$ cat src/rtl/gpio_bus_arbiter_pkg.sv
// Shared types and sizes for the GPIO register-port arbiter.
// GPIO_SIZE / BUS_WIDTH / BUS_ACC_WIDTH mirror the controller's register port.
package gpio_bus_arbiter_pkg;

    localparam int GPIO_SIZE     = 16;
    localparam int BUS_WIDTH     = 32;
    localparam int BUS_ACC_WIDTH = 2;
    localparam int ADDR_W        = $clog2(GPIO_SIZE);

    // 2-bit state encodings shared with the controller-side tooling
    typedef enum logic [1:0] {
        ST_IDLE  = 2'd0,
        ST_ISSUE = 2'd1,
        ST_WAIT  = 2'd2
    } arb_state_e;

    // Qualifiers latched from the winning master at grant time
    typedef struct packed {
        logic [ADDR_W-1:0]        addr;
        logic                     w_rb;
        logic [BUS_ACC_WIDTH-1:0] acc;
        logic [BUS_WIDTH-1:0]     wdata;
    } bus_cmd_t;

    function automatic bus_cmd_t make_cmd(
        input logic [ADDR_W-1:0]        addr,
        input logic                     w_rb,
        input logic [BUS_ACC_WIDTH-1:0] acc,
        input logic [BUS_WIDTH-1:0]     wdata
    );
        bus_cmd_t c;
        c.addr  = addr;
        c.w_rb  = w_rb;
        c.acc   = acc;
        c.wdata = wdata;
        return c;
    endfunction

endpackage

$ cat src/rtl/gpio_bus_arbiter_if.sv
// Bundle of both master ports plus the controller-side port.
// slave  : the arbiter's view (serves the masters, drives the controller)
// master : the environment's view (masters and controller)
interface gpio_bus_arbiter_if;
    import gpio_bus_arbiter_pkg::*;

    logic [ADDR_W-1:0]        m0_addr,  m1_addr;
    logic                     m0_w_rb,  m1_w_rb;
    logic [BUS_ACC_WIDTH-1:0] m0_acc,   m1_acc;
    logic [BUS_WIDTH-1:0]     m0_wdata, m1_wdata;
    logic                     m0_req,   m1_req;
    logic                     m0_resp,  m1_resp;
    logic                     m0_fault, m1_fault;
    logic [BUS_WIDTH-1:0]     m_rdata;

    logic [ADDR_W-1:0]        s_addr;
    logic                     s_w_rb;
    logic [BUS_ACC_WIDTH-1:0] s_acc;
    logic [BUS_WIDTH-1:0]     s_wdata;
    logic                     s_req;
    logic [BUS_WIDTH-1:0]     s_rdata;
    logic                     s_resp;
    logic                     s_fault;

    modport slave (
        input  m0_addr, m0_w_rb, m0_acc, m0_wdata, m0_req,
        input  m1_addr, m1_w_rb, m1_acc, m1_wdata, m1_req,
        output m0_resp, m0_fault, m1_resp, m1_fault, m_rdata,
        output s_addr, s_w_rb, s_acc, s_wdata, s_req,
        input  s_rdata, s_resp, s_fault
    );

    modport master (
        output m0_addr, m0_w_rb, m0_acc, m0_wdata, m0_req,
        output m1_addr, m1_w_rb, m1_acc, m1_wdata, m1_req,
        input  m0_resp, m0_fault, m1_resp, m1_fault, m_rdata,
        input  s_addr, s_w_rb, s_acc, s_wdata, s_req,
        output s_rdata, s_resp, s_fault
    );

endinterface

$ cat src/rtl/gpio_arb_rr.sv
// Combinational 2-way round-robin picker. On a tie the master other than
// `last` wins; a lone requester always wins.
module gpio_arb_rr (
    input  logic [1:0] req,
    input  logic       last,
    output logic [1:0] gnt,
    output logic       valid
);

    // one-hot grant selection
    always_comb begin
        gnt   = 2'b00;
        valid = |req;
        case (req)
            2'b01:   gnt = 2'b01;
            2'b10:   gnt = 2'b10;
            2'b11:   gnt = last ? 2'b01 : 2'b10;
            default: gnt = 2'b00;
        endcase
    end

endmodule

$ cat src/rtl/gpio_bus_arbiter.sv
// Two-master arbiter in front of the GPIO controller register port.
// One transaction outstanding at a time; resp/fault are routed combinationally
// to the granted master only.
// Optional build macro: GPIO_ARB_TIMEOUT_EN adds a WAIT watchdog that faults
// the access on the TIMEOUT-th WAIT cycle without a response.
module gpio_bus_arbiter
    import gpio_bus_arbiter_pkg::*;
#(
    parameter int TIMEOUT = 15
) (
    input  logic                clk,
    input  logic                rstn,
    gpio_bus_arbiter_if.slave   bus
);

    if (TIMEOUT < 1 || TIMEOUT > 255) begin : g_bad_timeout
        $error("gpio_bus_arbiter: TIMEOUT must be in 1..255");
    end

    arb_state_e state_q, state_d;
    logic       last_q,  last_d;
    logic       grant_q, grant_d;   // 0 = m0, 1 = m1
    bus_cmd_t   cmd_q,   cmd_d;

    logic [1:0] rr_gnt;
    logic       rr_valid;
    logic       resp_hit, fault_hit;

`ifdef GPIO_ARB_TIMEOUT_EN
    logic [7:0] wd_cnt_q, wd_cnt_d;
`endif

    gpio_arb_rr u_rr (
        .req   ({bus.m1_req, bus.m0_req}),
        .last  (last_q),
        .gnt   (rr_gnt),
        .valid (rr_valid)
    );

    // next-state, grant capture and completion decode
    always_comb begin
        state_d   = state_q;
        last_d    = last_q;
        grant_d   = grant_q;
        cmd_d     = cmd_q;
        resp_hit  = 1'b0;
        fault_hit = 1'b0;
`ifdef GPIO_ARB_TIMEOUT_EN
        wd_cnt_d  = wd_cnt_q;
`endif
        case (state_q)
            ST_IDLE: begin
                if (rr_valid) begin
                    grant_d = rr_gnt[1];
                    last_d  = rr_gnt[1];
                    if (rr_gnt[0]) begin
                        cmd_d = make_cmd(bus.m0_addr, bus.m0_w_rb, bus.m0_acc, bus.m0_wdata);
                    end else begin
                        cmd_d = make_cmd(bus.m1_addr, bus.m1_w_rb, bus.m1_acc, bus.m1_wdata);
                    end
                    state_d = ST_ISSUE;
                end
            end
            ST_ISSUE: begin
                if (bus.s_fault) begin
                    fault_hit = 1'b1;
                    state_d   = ST_IDLE;
                end else begin
                    state_d   = ST_WAIT;
`ifdef GPIO_ARB_TIMEOUT_EN
                    wd_cnt_d  = 8'd0;
`endif
                end
            end
            ST_WAIT: begin
                if (bus.s_resp) begin
                    resp_hit = 1'b1;
                    state_d  = ST_IDLE;
                end
`ifdef GPIO_ARB_TIMEOUT_EN
                else if (wd_cnt_q == 8'(TIMEOUT - 1)) begin
                    // this cycle's increment would reach TIMEOUT: give up
                    fault_hit = 1'b1;
                    state_d   = ST_IDLE;
                end else begin
                    wd_cnt_d = wd_cnt_q + 8'd1;
                end
`endif
            end
            default: state_d = ST_IDLE;
        endcase
    end

    // state and latched-command registers
    always_ff @(posedge clk) begin
        if (!rstn) begin
            state_q <= ST_IDLE;
            last_q  <= 1'b1;
            grant_q <= 1'b0;
            cmd_q   <= '0;
`ifdef GPIO_ARB_TIMEOUT_EN
            wd_cnt_q <= 8'd0;
`endif
        end else begin
            state_q <= state_d;
            last_q  <= last_d;
            grant_q <= grant_d;
            cmd_q   <= cmd_d;
`ifdef GPIO_ARB_TIMEOUT_EN
            wd_cnt_q <= wd_cnt_d;
`endif
        end
    end

    // outputs are held quiet while reset is asserted, even mid-transaction
    assign bus.s_req    = rstn && (state_q == ST_ISSUE);
    assign bus.s_addr   = cmd_q.addr;
    assign bus.s_w_rb   = cmd_q.w_rb;
    assign bus.s_acc    = cmd_q.acc;
    assign bus.s_wdata  = cmd_q.wdata;
    assign bus.m_rdata  = bus.s_rdata;
    assign bus.m0_resp  = rstn && resp_hit  && !grant_q;
    assign bus.m1_resp  = rstn && resp_hit  &&  grant_q;
    assign bus.m0_fault = rstn && fault_hit && !grant_q;
    assign bus.m1_fault = rstn && fault_hit &&  grant_q;

endmodule

$ cat src/flat_wrapper.sv
// flat-port wrapper written by rule: the top's interface ports become plain ports
module gpio_bus_arbiter_flat import gpio_bus_arbiter_pkg::*;
#(
    parameter int TIMEOUT = 15
)
  (clk, rstn, bus_m0_addr, bus_m0_w_rb, bus_m0_acc, bus_m0_wdata, bus_m0_req, bus_m1_addr, bus_m1_w_rb, bus_m1_acc, bus_m1_wdata, bus_m1_req, bus_m0_resp, bus_m0_fault, bus_m1_resp, bus_m1_fault, bus_m_rdata, bus_s_addr, bus_s_w_rb, bus_s_acc, bus_s_wdata, bus_s_req, bus_s_rdata, bus_s_resp, bus_s_fault);
  gpio_bus_arbiter_if bus_i ();
  input  logic clk;
  input  logic rstn;
  input wire logic [$bits(bus_i.m0_addr)-1:0] bus_m0_addr;
  input wire logic [$bits(bus_i.m0_w_rb)-1:0] bus_m0_w_rb;
  input wire logic [$bits(bus_i.m0_acc)-1:0] bus_m0_acc;
  input wire logic [$bits(bus_i.m0_wdata)-1:0] bus_m0_wdata;
  input wire logic [$bits(bus_i.m0_req)-1:0] bus_m0_req;
  input wire logic [$bits(bus_i.m1_addr)-1:0] bus_m1_addr;
  input wire logic [$bits(bus_i.m1_w_rb)-1:0] bus_m1_w_rb;
  input wire logic [$bits(bus_i.m1_acc)-1:0] bus_m1_acc;
  input wire logic [$bits(bus_i.m1_wdata)-1:0] bus_m1_wdata;
  input wire logic [$bits(bus_i.m1_req)-1:0] bus_m1_req;
  output wire logic [$bits(bus_i.m0_resp)-1:0] bus_m0_resp;
  output wire logic [$bits(bus_i.m0_fault)-1:0] bus_m0_fault;
  output wire logic [$bits(bus_i.m1_resp)-1:0] bus_m1_resp;
  output wire logic [$bits(bus_i.m1_fault)-1:0] bus_m1_fault;
  output wire logic [$bits(bus_i.m_rdata)-1:0] bus_m_rdata;
  output wire logic [$bits(bus_i.s_addr)-1:0] bus_s_addr;
  output wire logic [$bits(bus_i.s_w_rb)-1:0] bus_s_w_rb;
  output wire logic [$bits(bus_i.s_acc)-1:0] bus_s_acc;
  output wire logic [$bits(bus_i.s_wdata)-1:0] bus_s_wdata;
  output wire logic [$bits(bus_i.s_req)-1:0] bus_s_req;
  input wire logic [$bits(bus_i.s_rdata)-1:0] bus_s_rdata;
  input wire logic [$bits(bus_i.s_resp)-1:0] bus_s_resp;
  input wire logic [$bits(bus_i.s_fault)-1:0] bus_s_fault;
  assign bus_i.m0_addr = bus_m0_addr;
  assign bus_i.m0_w_rb = bus_m0_w_rb;
  assign bus_i.m0_acc = bus_m0_acc;
  assign bus_i.m0_wdata = bus_m0_wdata;
  assign bus_i.m0_req = bus_m0_req;
  assign bus_i.m1_addr = bus_m1_addr;
  assign bus_i.m1_w_rb = bus_m1_w_rb;
  assign bus_i.m1_acc = bus_m1_acc;
  assign bus_i.m1_wdata = bus_m1_wdata;
  assign bus_i.m1_req = bus_m1_req;
  assign bus_m0_resp = bus_i.m0_resp;
  assign bus_m0_fault = bus_i.m0_fault;
  assign bus_m1_resp = bus_i.m1_resp;
  assign bus_m1_fault = bus_i.m1_fault;
  assign bus_m_rdata = bus_i.m_rdata;
  assign bus_s_addr = bus_i.s_addr;
  assign bus_s_w_rb = bus_i.s_w_rb;
  assign bus_s_acc = bus_i.s_acc;
  assign bus_s_wdata = bus_i.s_wdata;
  assign bus_s_req = bus_i.s_req;
  assign bus_i.s_rdata = bus_s_rdata;
  assign bus_i.s_resp = bus_s_resp;
  assign bus_i.s_fault = bus_s_fault;
  gpio_bus_arbiter #(.TIMEOUT(TIMEOUT)) u_core (.clk(clk), .rstn(rstn), .bus(bus_i));
endmodule
$ cat config.mk
export PLATFORM = ihp-sg13g2
export DESIGN_NAME = gpio_bus_arbiter_flat
export DESIGN_NICKNAME = d
export VERILOG_FILES = /design/src/rtl/gpio_bus_arbiter_pkg.sv /design/src/rtl/gpio_bus_arbiter_if.sv /design/src/rtl/gpio_arb_rr.sv /design/src/rtl/gpio_bus_arbiter.sv /design/src/flat_wrapper.sv
export SDC_FILE = /design/constraint.sdc
export NUM_CORES = 1
export LEC_CHECK = 0
export ABC_CLOCK_PERIOD_IN_PS = 1900
export BUFFER_PORTS_ARGS = -buffer_cell sg13g2_buf_4
export CAP_MARGIN = 20
export CORE_AREA = 17 17 118 121
export DETAILED_ROUTE_END_ITERATION = 12
export DIE_AREA = 0 0 135 138
export PLACE_DENSITY = 0.82
export SETUP_SLACK_MARGIN = 0.2
export SLEW_MARGIN = 20
export SYNTH_ARGS = -nofsm -noshare
export SYNTH_HDL_FRONTEND = slang
export SYNTH_HIERARCHICAL = 1
export SYNTH_SLANG_ARGS = --single-unit
$ cat constraint.sdc
create_clock -name clk -period 1.9 [get_ports clk]
set_input_delay 0.38 -clock clk [delete_from_list [all_inputs] [get_ports clk]]
set_output_delay 0.38 -clock clk [all_outputs]
set_load 0.02 [all_outputs]
==> results of run 1 <==
[final cells by class]
type	instances	area, um^2
Clock buffer	9	131
Tie cell	43	312
Clock inverter	5	27.2
Timing Repair Buffer	152	2040
Multi-Input combinational cell	142	1640
Inverter	44	240
Sequential cell	43	2110
Fill cell	542	3740
[cell families (layout without fill, tap and decap cells)]
kind of cell / Yosys count / in the layout
AOI/OAI and AO/OA: 45 / 45
DFF: 43 / 43
other: 1 / 43
and+or+nand+nor: 58 / 58
buffers and inverters: 94 / 210
muxes: 39 / 39
[worst min-delay path: cells and delay by family, from the launching register on]
kind	cells	cell delay, ns
flops	1	0.18
compound gates	1	0.05
buf+inv	1	0.03
[flip-flops by register name (all words and copies together), names as in the netlist]
name and count:
u_core/bus.s_w_rb 1, u_core/grant_q 1, u_core/state_q 2, u_core/bus.s_addr 4, u_core/last_q 1, u_core/bus.s_wdata 32
u_core/bus.s_acc 2
[worst max-delay path by stage]
stage	start	to	slack [ns]
2_1_floorplan	rstn	bus_s_req	0.64
3_3_place_gp	bus_m0_req	u_core/bus.s_wdata[5]	0.39
3_5_place_dp	bus_m0_req	u_core/bus.s_wdata[12]	0.37
4_1_cts	rstn	bus_m0_fault	0.52
5_1_grt	u_core/state_q[1]	bus_m1_fault	0.40
6_report	rstn	bus_m0_fault	0.52
[per-layer routing]
| layer | routed length (um) | vias to the layer above | global-route usage, % |
|---|---|---|---|
| Metal3 | 4310 | 35 | 11.5 |
| Metal5 | 0 | - | 0 |
| Metal1 | - | 1193 | - |
| Metal4 | 124 | 0 | 0.122 |
| Metal2 | 5940 | 941 | 20.0 |
[report_power, final]
group	switching, W	internal [W]
sequential	0.0000310	0.00133
clock	0.000210	0.000182
combinational	0.000201	0.000251
[stage by stage]
step                      hold WS [ns]  setup WS [ns]  instance area [um^2]  util (%)
after floorplan                  0.302          0.644                  4720         -
after global placement           0.291          0.390                  6340      61.9
after detailed placement         0.293          0.368                  6340      61.9
after CTS                        0.302          0.516                  6500      63.5
after global routing             0.290          0.395                  6500      63.5
final                            0.304          0.518                  6500      63.5
[cell usage in the layout (no fill, tap or decap)]
| cell | count |
|---|---|
| mux2_1 | 39 |
| buf_4 | 136 |
| inv_1 | 49 |
| nand2b_2 | 1 |
| buf_1 | 24 |
| o21ai_1 | 42 |
| or2_1 | 1 |
| a22oi_1 | 1 |
| nor2_1 | 5 |
| nand2b_1 | 1 |
| nand3_1 | 43 |
| and2_1 | 3 |
| nor2b_1 | 4 |
| tiehi | 43 |
| buf_8 | 1 |
| dfrbpq_1 | 43 |
| a21oi_1 | 2 |
==> key figures, run 1 <==
Critical path
  • Critical path's most frequent cell: buf_4
  • R2R cell count: 5
  • FF-to-FF End: u_core/bus.s_wdata[12]
  • Startpoint Class: primary input
  • CP Depth: 5
  • Worst EP required: 1.52 ns
  • Critical path arrival: 1.00 ns
  • Largest delay contributor family on the critical path: simple AND/OR/NAND/NOR gates
  • RR Startpoint: u_core/state_q[0]
  • CP peak stage delay: 0.18 ns
  • Crit path buffers/inverters: 2
  • Crit Path Class: primary input to primary output
  • Slowest cell on the critical path: nor2b_1
  • Max FO, Critical Path: 5
  • Crit end category: primary output
  • Critical-path cell list: buf_4 > nor2b_1 > nand3_1 > nor2_1 > buf_4
  • Reg-to-reg slack, setup: 0.63 ns

Timing
  • Slew headroom: 88.3%
  • Worst Skew: 0.00330 ns
  • Final Critical Period: 1.38 ns
  • Setup violators final: 0
  • Worst Tran Pin Value: 0.294 ns
  • Slew Limit Fails: 0
  • Fin Setup TNS: 0 ns
  • Max-fanout violation count: 0
  • Unrepaired setup endpoints after global routing: false
  • Max Freq: 723 MHz
  • Final period util: 72.8%
  • Fin. Hold Viols: 0

Power
  • Worst vdd ir: 2550 uV
  • Leakage: 281 nW
  • PwrDens: 339 mW/mm^2
  • Total power: 0.00220 W

Global route
  • Overall global routing resource usage: 7.70%
  • Largest net degree at the start of global routing: 9
  • GRT Residual Overflow: 0
  • Vias in the first global route: 2280
  • First-pass GRT wire length: 15800 um
  • Initial antenna violation count: 0

Logic synthesis
  • Post-synth top cells: buf_1 (44), inv_1 (44), dfrbpq_1 (43), nand3_1 (43), o21ai_1 (42)
  • Largest family of logic cells by synthesized area: multiplexers
  • Syn avg cell area: 15.8 um^2
  • Seq/Total Area, Yosys: 47.8%
  • Main synth FF type: dfrbpq_1
  • Syn Inst Count: 280
  • Synthesis-stage register bit count: 43
  • Post-synthesis xor/xnor area fraction: 0%
  • Compound-gate portion of the synthesized area: 9.30%
  • Area of the mapped netlist: 0.00441 mm^2
  • Multiplexer share of the synthesized area: 16.0%
  • YS warnings: 5
  • Simple logic cell fraction of the synthesized area: 11.8%
  • Ranking of synthesized cells by area: dfrbpq_1 (48%), mux2_1 (16%), nand3_1 (8.8%)
  • Yosys cell types: 17
  • Share of the synthesized area in the top cell type: 47.8%
  • Synth area leader: dfrbpq_1

Clock network
  • Clk sinks: 43
  • Setup bufs post-CTS: 0
  • CTS Buf Count: 9
  • H-Tree Depth: 3
  • Max clock buf depth: 2
  • Reg clk slew, reported paths: 0.05 ns
  • Latest clock arrival within the worst-skew pair: 0.23 ns
  • CTS tree: done
  • Root Driver: buf_4
  • PostCTS Resize Cnt: 0
  • CTS Hold Buffers Added: 0

Floorplan
  • # rows: 27
  • CORE AREA: 0.0102 mm^2
  • Ports: 192
  • Die Width: 135 um
  • Die height: 138 um
  • Well tap count: 0
  • Initial core utilization: 43.1%
  • Die area: 0.0186 mm^2

Detailed routing
  • Remaining DRCs: 0
  • Routed via count: 2169
  • Drt wl/cell: 23.7 um
  • Pre-Repair DR Iteration Count: 4
  • Final wirelength: 10400 um
  • Initial DRC Count: 166
  • Antenna Violating Nets Remaining: 0
  • Drt via density: 4.95

Place
  • Final GP Congestion: 0.546
  • PortBufs: 127
  • Placed cell count: 424
  • HPWL after detailed placement: 8910 um

Layout
  • Inserted Diodes: 0
  • # nets final: 551
  • Layout cell share with drive strength beyond 1: 31.5%
  • P&R area growth vs syn: 47.3%
  • Cell Count, Final, Fillers Out: 438

Hold path
  • Worst hold endpoint: u_core/bus.s_wdata[3]
  • HP Class: register to register
  • Hold_sp: u_core/bus.s_wdata[3]
  • Min-Delay Path Depth: 2

Run status
  • Status: completed

Job
  • Max-Cap Viols: 0
(Power assumes the default switching activity.)
==> inputs of run 2 (changes only) <==
--- a/config.mk
+++ b/config.mk
@@ -5,13 +5,13 @@
 export SDC_FILE = /design/constraint.sdc
 export NUM_CORES = 1
 export LEC_CHECK = 0
-export ABC_CLOCK_PERIOD_IN_PS = 1900
+export ABC_CLOCK_PERIOD_IN_PS = 1200
 export BUFFER_PORTS_ARGS = -buffer_cell sg13g2_buf_4
 export CAP_MARGIN = 20
-export CORE_AREA = 17 17 118 121
+export CORE_AREA = 17 17 125 128
 export DETAILED_ROUTE_END_ITERATION = 12
-export DIE_AREA = 0 0 135 138
-export PLACE_DENSITY = 0.82
+export DIE_AREA = 0 0 142 145
+export PLACE_DENSITY = 0.76
 export SETUP_SLACK_MARGIN = 0.2
 export SLEW_MARGIN = 20
 export SYNTH_ARGS = -nofsm -noshare
==> constraint.sdc (replaced) <==
create_clock -name clk -period 1.2 [get_ports clk]
set_input_delay 0.24 -clock clk [delete_from_list [all_inputs] [get_ports clk]]
set_output_delay 0.24 -clock clk [all_outputs]
set_load 0.02 [all_outputs]
==> run 2 against run 1 <==
Via count up 3.2%. Register-to-register slack worse by 0.39 ns. First-iteration DRC count down 60%. Critical path type is now register to primary output. Critical endpoint is now bus_m1_resp. Largest cell class is now non-clock buffers. Largest power group unchanged. Highest routed layer unchanged.
==> key figures, run 2 (same netlist as run 1, synthesis figures left out) <==
Timing
  • Max Freq: 897 MHz
  • Final worst setup slack: 0.0855 ns (-0.432 ns)
  • Fin. Hold Viols: 0 (unchanged)
  • Final Critical Period: 1.11 ns
  • Worst Skew: 0.00207 ns (-0.00123 ns)
  • Setup violators final: 0 (unchanged)
  • Unrepaired setup endpoints after global routing: true
  • Slew headroom: 93.9% (+5.7 points)
  • Worst Tran Pin Value: 0.152 ns (-0.142 ns)
  • Slew Limit Fails: 0 (unchanged)
  • Final period util: 92.9%
  • Max-fanout violation count: 0 (unchanged)

Critical path
  • CP peak stage delay: 0.21 ns (+0.03 ns)
  • Crit end category: primary output
  • Startpoint Class: register
  • Max FO, Critical Path: 4 (-1)
  • Slowest cell on the critical path: dfrbpq_2
  • Critical path arrival: 0.87 ns (-0.13 ns)
  • Worst EP required: 0.96 ns (-0.56 ns)
  • Critical-path cell list: nor2b_2 > nand3_1 > nor2_1 > buf_4
  • Crit Path Class: register to primary output

Floorplan
  • # rows: 28 (+3.7%)
  • Initial core utilization: 38.8% (-4.3 points)
  • Ports: 192 (unchanged)
  • CORE AREA: 0.0114 mm^2 (+11%)
  • Die Width: 142 um (+5.2%)
  • Well tap count: 0 (unchanged)
  • Die area: 0.0206 mm^2 (+11%)
  • Die height: 145 um (+5.1%)

Power
  • Part of the power in combinational logic: 23.5% (+3.0 points)
  • Sw Pwr: 0.000718 W (+62%)
  • Seq pwr share: 59.6% (-2.0 points)
  • Pint: 0.00289 W (+64%)
  • Clk pwr share: 16.9% (-0.9 points)
  • Total power: 0.00361 W (+64%)
  • Leakage: 328 nW (+17%)
  • Switching share of power: 19.9% (-0.20 points)
  • Worst vdd ir: 8810 uV (+250%)
  • PwrDens: 513 mW/mm^2 (+51%)

Hold path
  • HP Class: primary input to register

Layout
  • Fin util: 61.8% (-1.6 points)
  • Leading cell type in the layout, fill and taps excluded: buf_4
  • Filler Cells Inserted: 633 (+17%)
  • P&R area growth vs syn: 59.6%
  • # nets final: 575 (+4.4%)
  • Layout cell share with drive strength beyond 1: 37.7% (+6.2 points)
  • Inserted Diodes: 0 (unchanged)
  • Number of flip-flops in the largest register: 32 (unchanged)
  • Most frequent cells in the layout: buf_4 (141), inv_1 (49), nand3_1 (43), tiehi (43), o21ai_1 (42)

Detailed routing
  • Drt wl/cell: 24.6 um (+3.7%)
  • Drt via density: 4.85 (-2.1%)
  • DR WL Metal4: 180 um (+45%)
  • Remaining DRCs: 0 (unchanged)
  • Initial DRC Count: 66 (-60%)
  • Routed via count: 2239 (+3.2%)
  • Final wirelength: 11300 um (+9.4%)
  • WL Metal2: 6480 um (+9.0%)
  • Antenna Violating Nets Remaining: 0 (unchanged)
  • Pre-Repair DR Iteration Count: 4 (unchanged)
  • Metal3 WL post-DR: 4690 um (+8.9%)

Global route
  • First-pass GRT wire length: 16600 um (+5.4%)
  • Initial antenna violation count: 0 (unchanged)
  • Overall global routing resource usage: 7.31% (-0.39 points)
  • Vias in the first global route: 2348 (+3.0%)
  • GRT Residual Overflow: 0 (unchanged)
  • Largest net degree at the start of global routing: 9 (unchanged)

Place
  • PortBufs: 127 (unchanged)
  • HPWL after detailed placement: 9230 um (+3.6%)
  • DP Worst Slack: 0.0122 ns (-0.356 ns)
  • Final GP Congestion: 0.538 (-1.5%)

Clock network
  • CTS Hold Buffers Added: 0 (unchanged)
  • Reg clk slew, reported paths: 0.04 ns (about the same)
  • CTS Buf Count: 9 (unchanged)
  • Max clock buf depth: 2 (unchanged)
  • CTS tree: done
  • Root Driver: buf_4
  • Latest clock arrival within the worst-skew pair: 0.23 ns (about the same)
  • H-Tree Depth: 3 (unchanged)
  • Clk sinks: 43 (unchanged)

Job
  • Max-Cap Viols: 0 (unchanged)

Run status
  • Status: completed
run 2: final timing paths:
path         cells after the start  slack, ns                endpoint              start
max                              4       0.09             bus_m1_resp  u_core/state_q[1]
min                              2       0.19           u_core/last_q               rstn
max reg2reg                      7       0.24  u_core/bus.s_wdata[29]      u_core/last_q
min reg2reg                      2       0.30       u_core/bus.s_w_rb  u_core/bus.s_w_rb
run 2: final cells by class:
| cell class | instances | area (um^2) | share of cell area, % |
|---|---|---|---|
| Sequential cell | 43 | 2110 | 30.0 |
| Multi-Input combinational cell | 142 | 1650 | 23.5 |
| Timing Repair Buffer | 176 | 2560 | 36.4 |
| Clock buffer | 9 | 131 | 1.86 |
| Inverter | 44 | 240 | 3.40 |
| Tie cell | 43 | 312 | 4.43 |
| Clock inverter | 5 | 27.2 | 0.387 |
run 2: power by group through the flow:
stage | clock (W) | combinational (W) | sequential [W]
6_report | 0.000611 | 0.000848 | 0.00215
5_1_grt | 0.000699 | 0.000918 | 0.00216
4_1_cts | 0.000639 | 0.000772 | 0.00215
3_5_place_dp | 0 | 0.000746 | 0.00217
3_3_place_gp | 0 | 0.000733 | 0.00217
2_1_floorplan | 0 | 0.000348 | 0.00223
run 2: repair_timing:
action,in CTS,in global routing
endpoints found under the setup margin,40,44
pin swaps,4,7
gates resized for setup,14,27
setup buffers,7,12
run 2: metrics by stage:
step	hold slack, ns	instances	area [um^2]	setup TNS [ns]
final	0.187	462	7040	0
after CTS	0.171	450	6720	0
after detailed placement	0.292	429	6440	0
after floorplan	0.302	322	4720	0
after global routing	0.157	462	7040	-0.00283
after global placement	0.289	429	6440	0
run 2: worst max-delay path: cells and delay by family (launching register included):
family                 cells  cell delay (ns)
buffers and inverters      1             0.12
AND/OR/NAND/NOR            3             0.33
flip-flops                 1             0.21
run 2: routing by layer:
layer / share of wire (%) / global-route usage, %
Metal2: 57 / 18.7
Metal3: 41 / 11.2
Metal4: 1.6 / 0.0435
Metal5: 0 / 0
==> inputs of run 3 (changes only) <==
--- a/config.mk
+++ b/config.mk
@@ -8,10 +8,9 @@
 export ABC_CLOCK_PERIOD_IN_PS = 1200
 export BUFFER_PORTS_ARGS = -buffer_cell sg13g2_buf_4
 export CAP_MARGIN = 20
-export CORE_AREA = 17 17 125 128
+export CORE_AREA = 17 17 140 143
 export DETAILED_ROUTE_END_ITERATION = 12
-export DIE_AREA = 0 0 142 145
-export PLACE_DENSITY = 0.76
+export DIE_AREA = 0 0 157 160
 export SETUP_SLACK_MARGIN = 0.2
 export SLEW_MARGIN = 20
 export SYNTH_ARGS = -nofsm -noshare
==> run 3 against run 2 <==
Die area up 22%. Largest cell class unchanged. Largest power group unchanged. Power up 1.2%. Highest routed layer unchanged. Core utilization down 13 points.
==> key figures, run 3 (same netlist as run 1, synthesis figures left out) <==
Run status
  • Status: completed

Global route
  • Largest net degree at the start of global routing: 9 (unchanged)
  • GR Metal4 Demand/Resource: 0.0351% (-0.0084 points)
  • Most used routing layer: Metal2
  • Metal2 Use GR: 14.8% (-3.9 points)
  • Initial antenna violation count: 0 (unchanged)
  • Metal3 usage: 8.96% (-2.2 points)
  • Vias in the first global route: 2423 (+3.2%)
  • Overall global routing resource usage: 5.82% (-1.5 points)
  • GRT Residual Overflow: 0 (unchanged)
  • First-pass GRT wire length: 16500 um (-1.0%)

Detailed routing
  • Drt via density: 4.64 (-4.2%)
  • Drt wl/cell: 23.9 um (-2.7%)
  • Initial DRC Count: 77 (+17%)
  • Antenna Violating Nets Remaining: 0 (unchanged)
  • Remaining DRCs: 0 (unchanged)
  • Final wirelength: 11100 um (-1.9%)
  • Routed via count: 2163 (-3.4%)
  • Pre-Repair DR Iteration Count: 4 (unchanged)

Layout
  • Fin util: 48.5% (-13 points)
  • Layout cell share with drive strength beyond 1: 38.0% (+0.32 points)
  • Leading cell type in the layout, fill and taps excluded: buf_4
  • Inserted Diodes: 0 (unchanged)
  • Most frequent cells in the layout: buf_4 (138), inv_1 (49), nand3_1 (43), tiehi (43), o21ai_1 (42)
  • P&R area growth vs syn: 62.9%
  • # nets final: 579 (+0.70%)
  • Finished Cell Area: 0.00719 mm^2 (+2.1%)
  • Number of flip-flops in the largest register: 32 (unchanged)

Timing
  • Unrepaired setup endpoints after global routing: true
  • Fin. Hold Viols: 0 (unchanged)
  • Fin Setup TNS: 0 ns (unchanged)
  • Slew Limit Fails: 0 (unchanged)
  • Final period util: 93.4% (+0.54 points)
  • Max Freq: 892 MHz (-0.58%)
  • Worst Skew: 0.00503 ns (+0.00296 ns)
  • Final Critical Period: 1.12 ns (+0.00652 ns)
  • Setup violators final: 0 (unchanged)
  • Slew headroom: 94.7% (+0.74 points)
  • Worst Tran Pin Value: 0.133 ns (-0.0186 ns)
  • Max-fanout violation count: 0 (unchanged)

Hold path
  • HP Class: primary input to register
  • Min-Delay Path Depth: 2 (unchanged)

Critical path
  • Crit end category: primary output
  • Critical path arrival: 0.88 ns (about the same)
  • Max FO, Critical Path: 4 (unchanged)
  • Startpoint Class: register
  • R2R cell count: 8 (+1)
  • Crit Path Class: register to primary output
  • Worst EP required: 0.96 ns (about the same)

Power
  • Seq pwr share: 58.8% (-0.8 points)
  • PwrDens: 508 mW/mm^2 (-0.84%)
  • Pint: 0.00292 W (+0.99%)
  • Leakage: 535 nW (+63%)
  • Total power: 0.00365 W (+1.2%)
  • Clk pwr share: 17.0% (about the same)
  • Switching share of power: 20.1% (+0.18 points)
  • Worst vdd ir: 12800 uV (+46%)
  • Part of the power in combinational logic: 24.2% (+0.7 points)
  • Sw Pwr: 0.000733 W (+2.1%)

Clock network
  • Latest clock arrival within the worst-skew pair: 0.23 ns (about the same)
  • Reg clk slew, reported paths: 0.05 ns (about the same)
  • CTS Hold Buffers Added: 0 (unchanged)
  • Root Driver: buf_4
  • Max clock buf depth: 2 (unchanged)
  • CTS tree: done
  • CTS Buf Count: 9 (unchanged)
  • H-Tree Depth: 3 (unchanged)
  • Clk sinks: 43 (unchanged)

Place
  • Final GP Congestion: 0.542 (+0.67%)
  • PortBufs: 127 (unchanged)
  • HPWL after detailed placement: 9080 um (-1.6%)
  • Placed instance area: 0.00648 mm^2 (+0.56%)

Job
  • Max-Cap Viols: 0 (unchanged)

Floorplan
  • Ports: 192 (unchanged)
  • Die area: 0.0251 mm^2 (+22%)
  • Die Width: 157 um (+11%)
  • # rows: 32 (+14%)
  • Die height: 160 um (+10%)
  • CORE AREA: 0.0148 mm^2 (+30%)
  • Well tap count: 0 (unchanged)
  • Initial core utilization: 29.8% (-9.0 points)
run 3: layer usage:
layer	up-vias	routed length (um)
Metal4	0	36
Metal5	-	0
Metal3	14	4640
Metal2	901	6460
Metal1	1248	-
run 3: final timing paths:
path                     startpoint                      to  slack [ns]
max               u_core/state_q[1]             bus_m0_resp        0.08
max reg2reg       u_core/state_q[1]  u_core/bus.s_wdata[13]        0.19
min                            rstn           u_core/last_q        0.18
min reg2reg  u_core/bus.s_wdata[19]  u_core/bus.s_wdata[19]        0.30
run 3: critical path, cell delays in order (launching register included):
cell and delay, ns:
dfrbpq_2 0.21, nor2b_2 0.11, nand3_1 0.12, nor2_1 0.09, buf_4 0.12
run 3: final cells by class:
class | instances | area (um^2)
Clock buffer | 9 | 131
Clock inverter | 5 | 27.2
Fill cell | 890 | 7620
Multi-Input combinational cell | 142 | 1650
Tie cell | 43 | 312
Inverter | 44 | 240
Timing Repair Buffer | 180 | 2720
Sequential cell | 43 | 2110
run 3: power by group through the flow:
stage | Clock, W | Combinational, W | Sequential, W
after floorplan | 0 | 0.000348 | 0.00223
after global placement | 0 | 0.000756 | 0.00217
after detailed placement | 0 | 0.000761 | 0.00217
after CTS | 0.000649 | 0.000798 | 0.00215
after global routing | 0.000703 | 0.000955 | 0.00216
final | 0.000622 | 0.000883 | 0.00215
run 3: metrics by stage:
stage               setup slack [ns]  std cells  hold slack [ns]
finish                        0.0790        466            0.175
detailed placement            0.0305        429            0.292
global placement              0.0505        429            0.292
global route                -0.00927        466            0.163
CTS                           0.0712        456            0.163
floorplan                      0.199        322            0.302
run 3: repair_timing:
action | CTS | global route
gates resized for setup | 14 | 32
setup buffers | 13 | 10
pin swaps | 6 | 19
setup endpoints to repair | 43 | 44
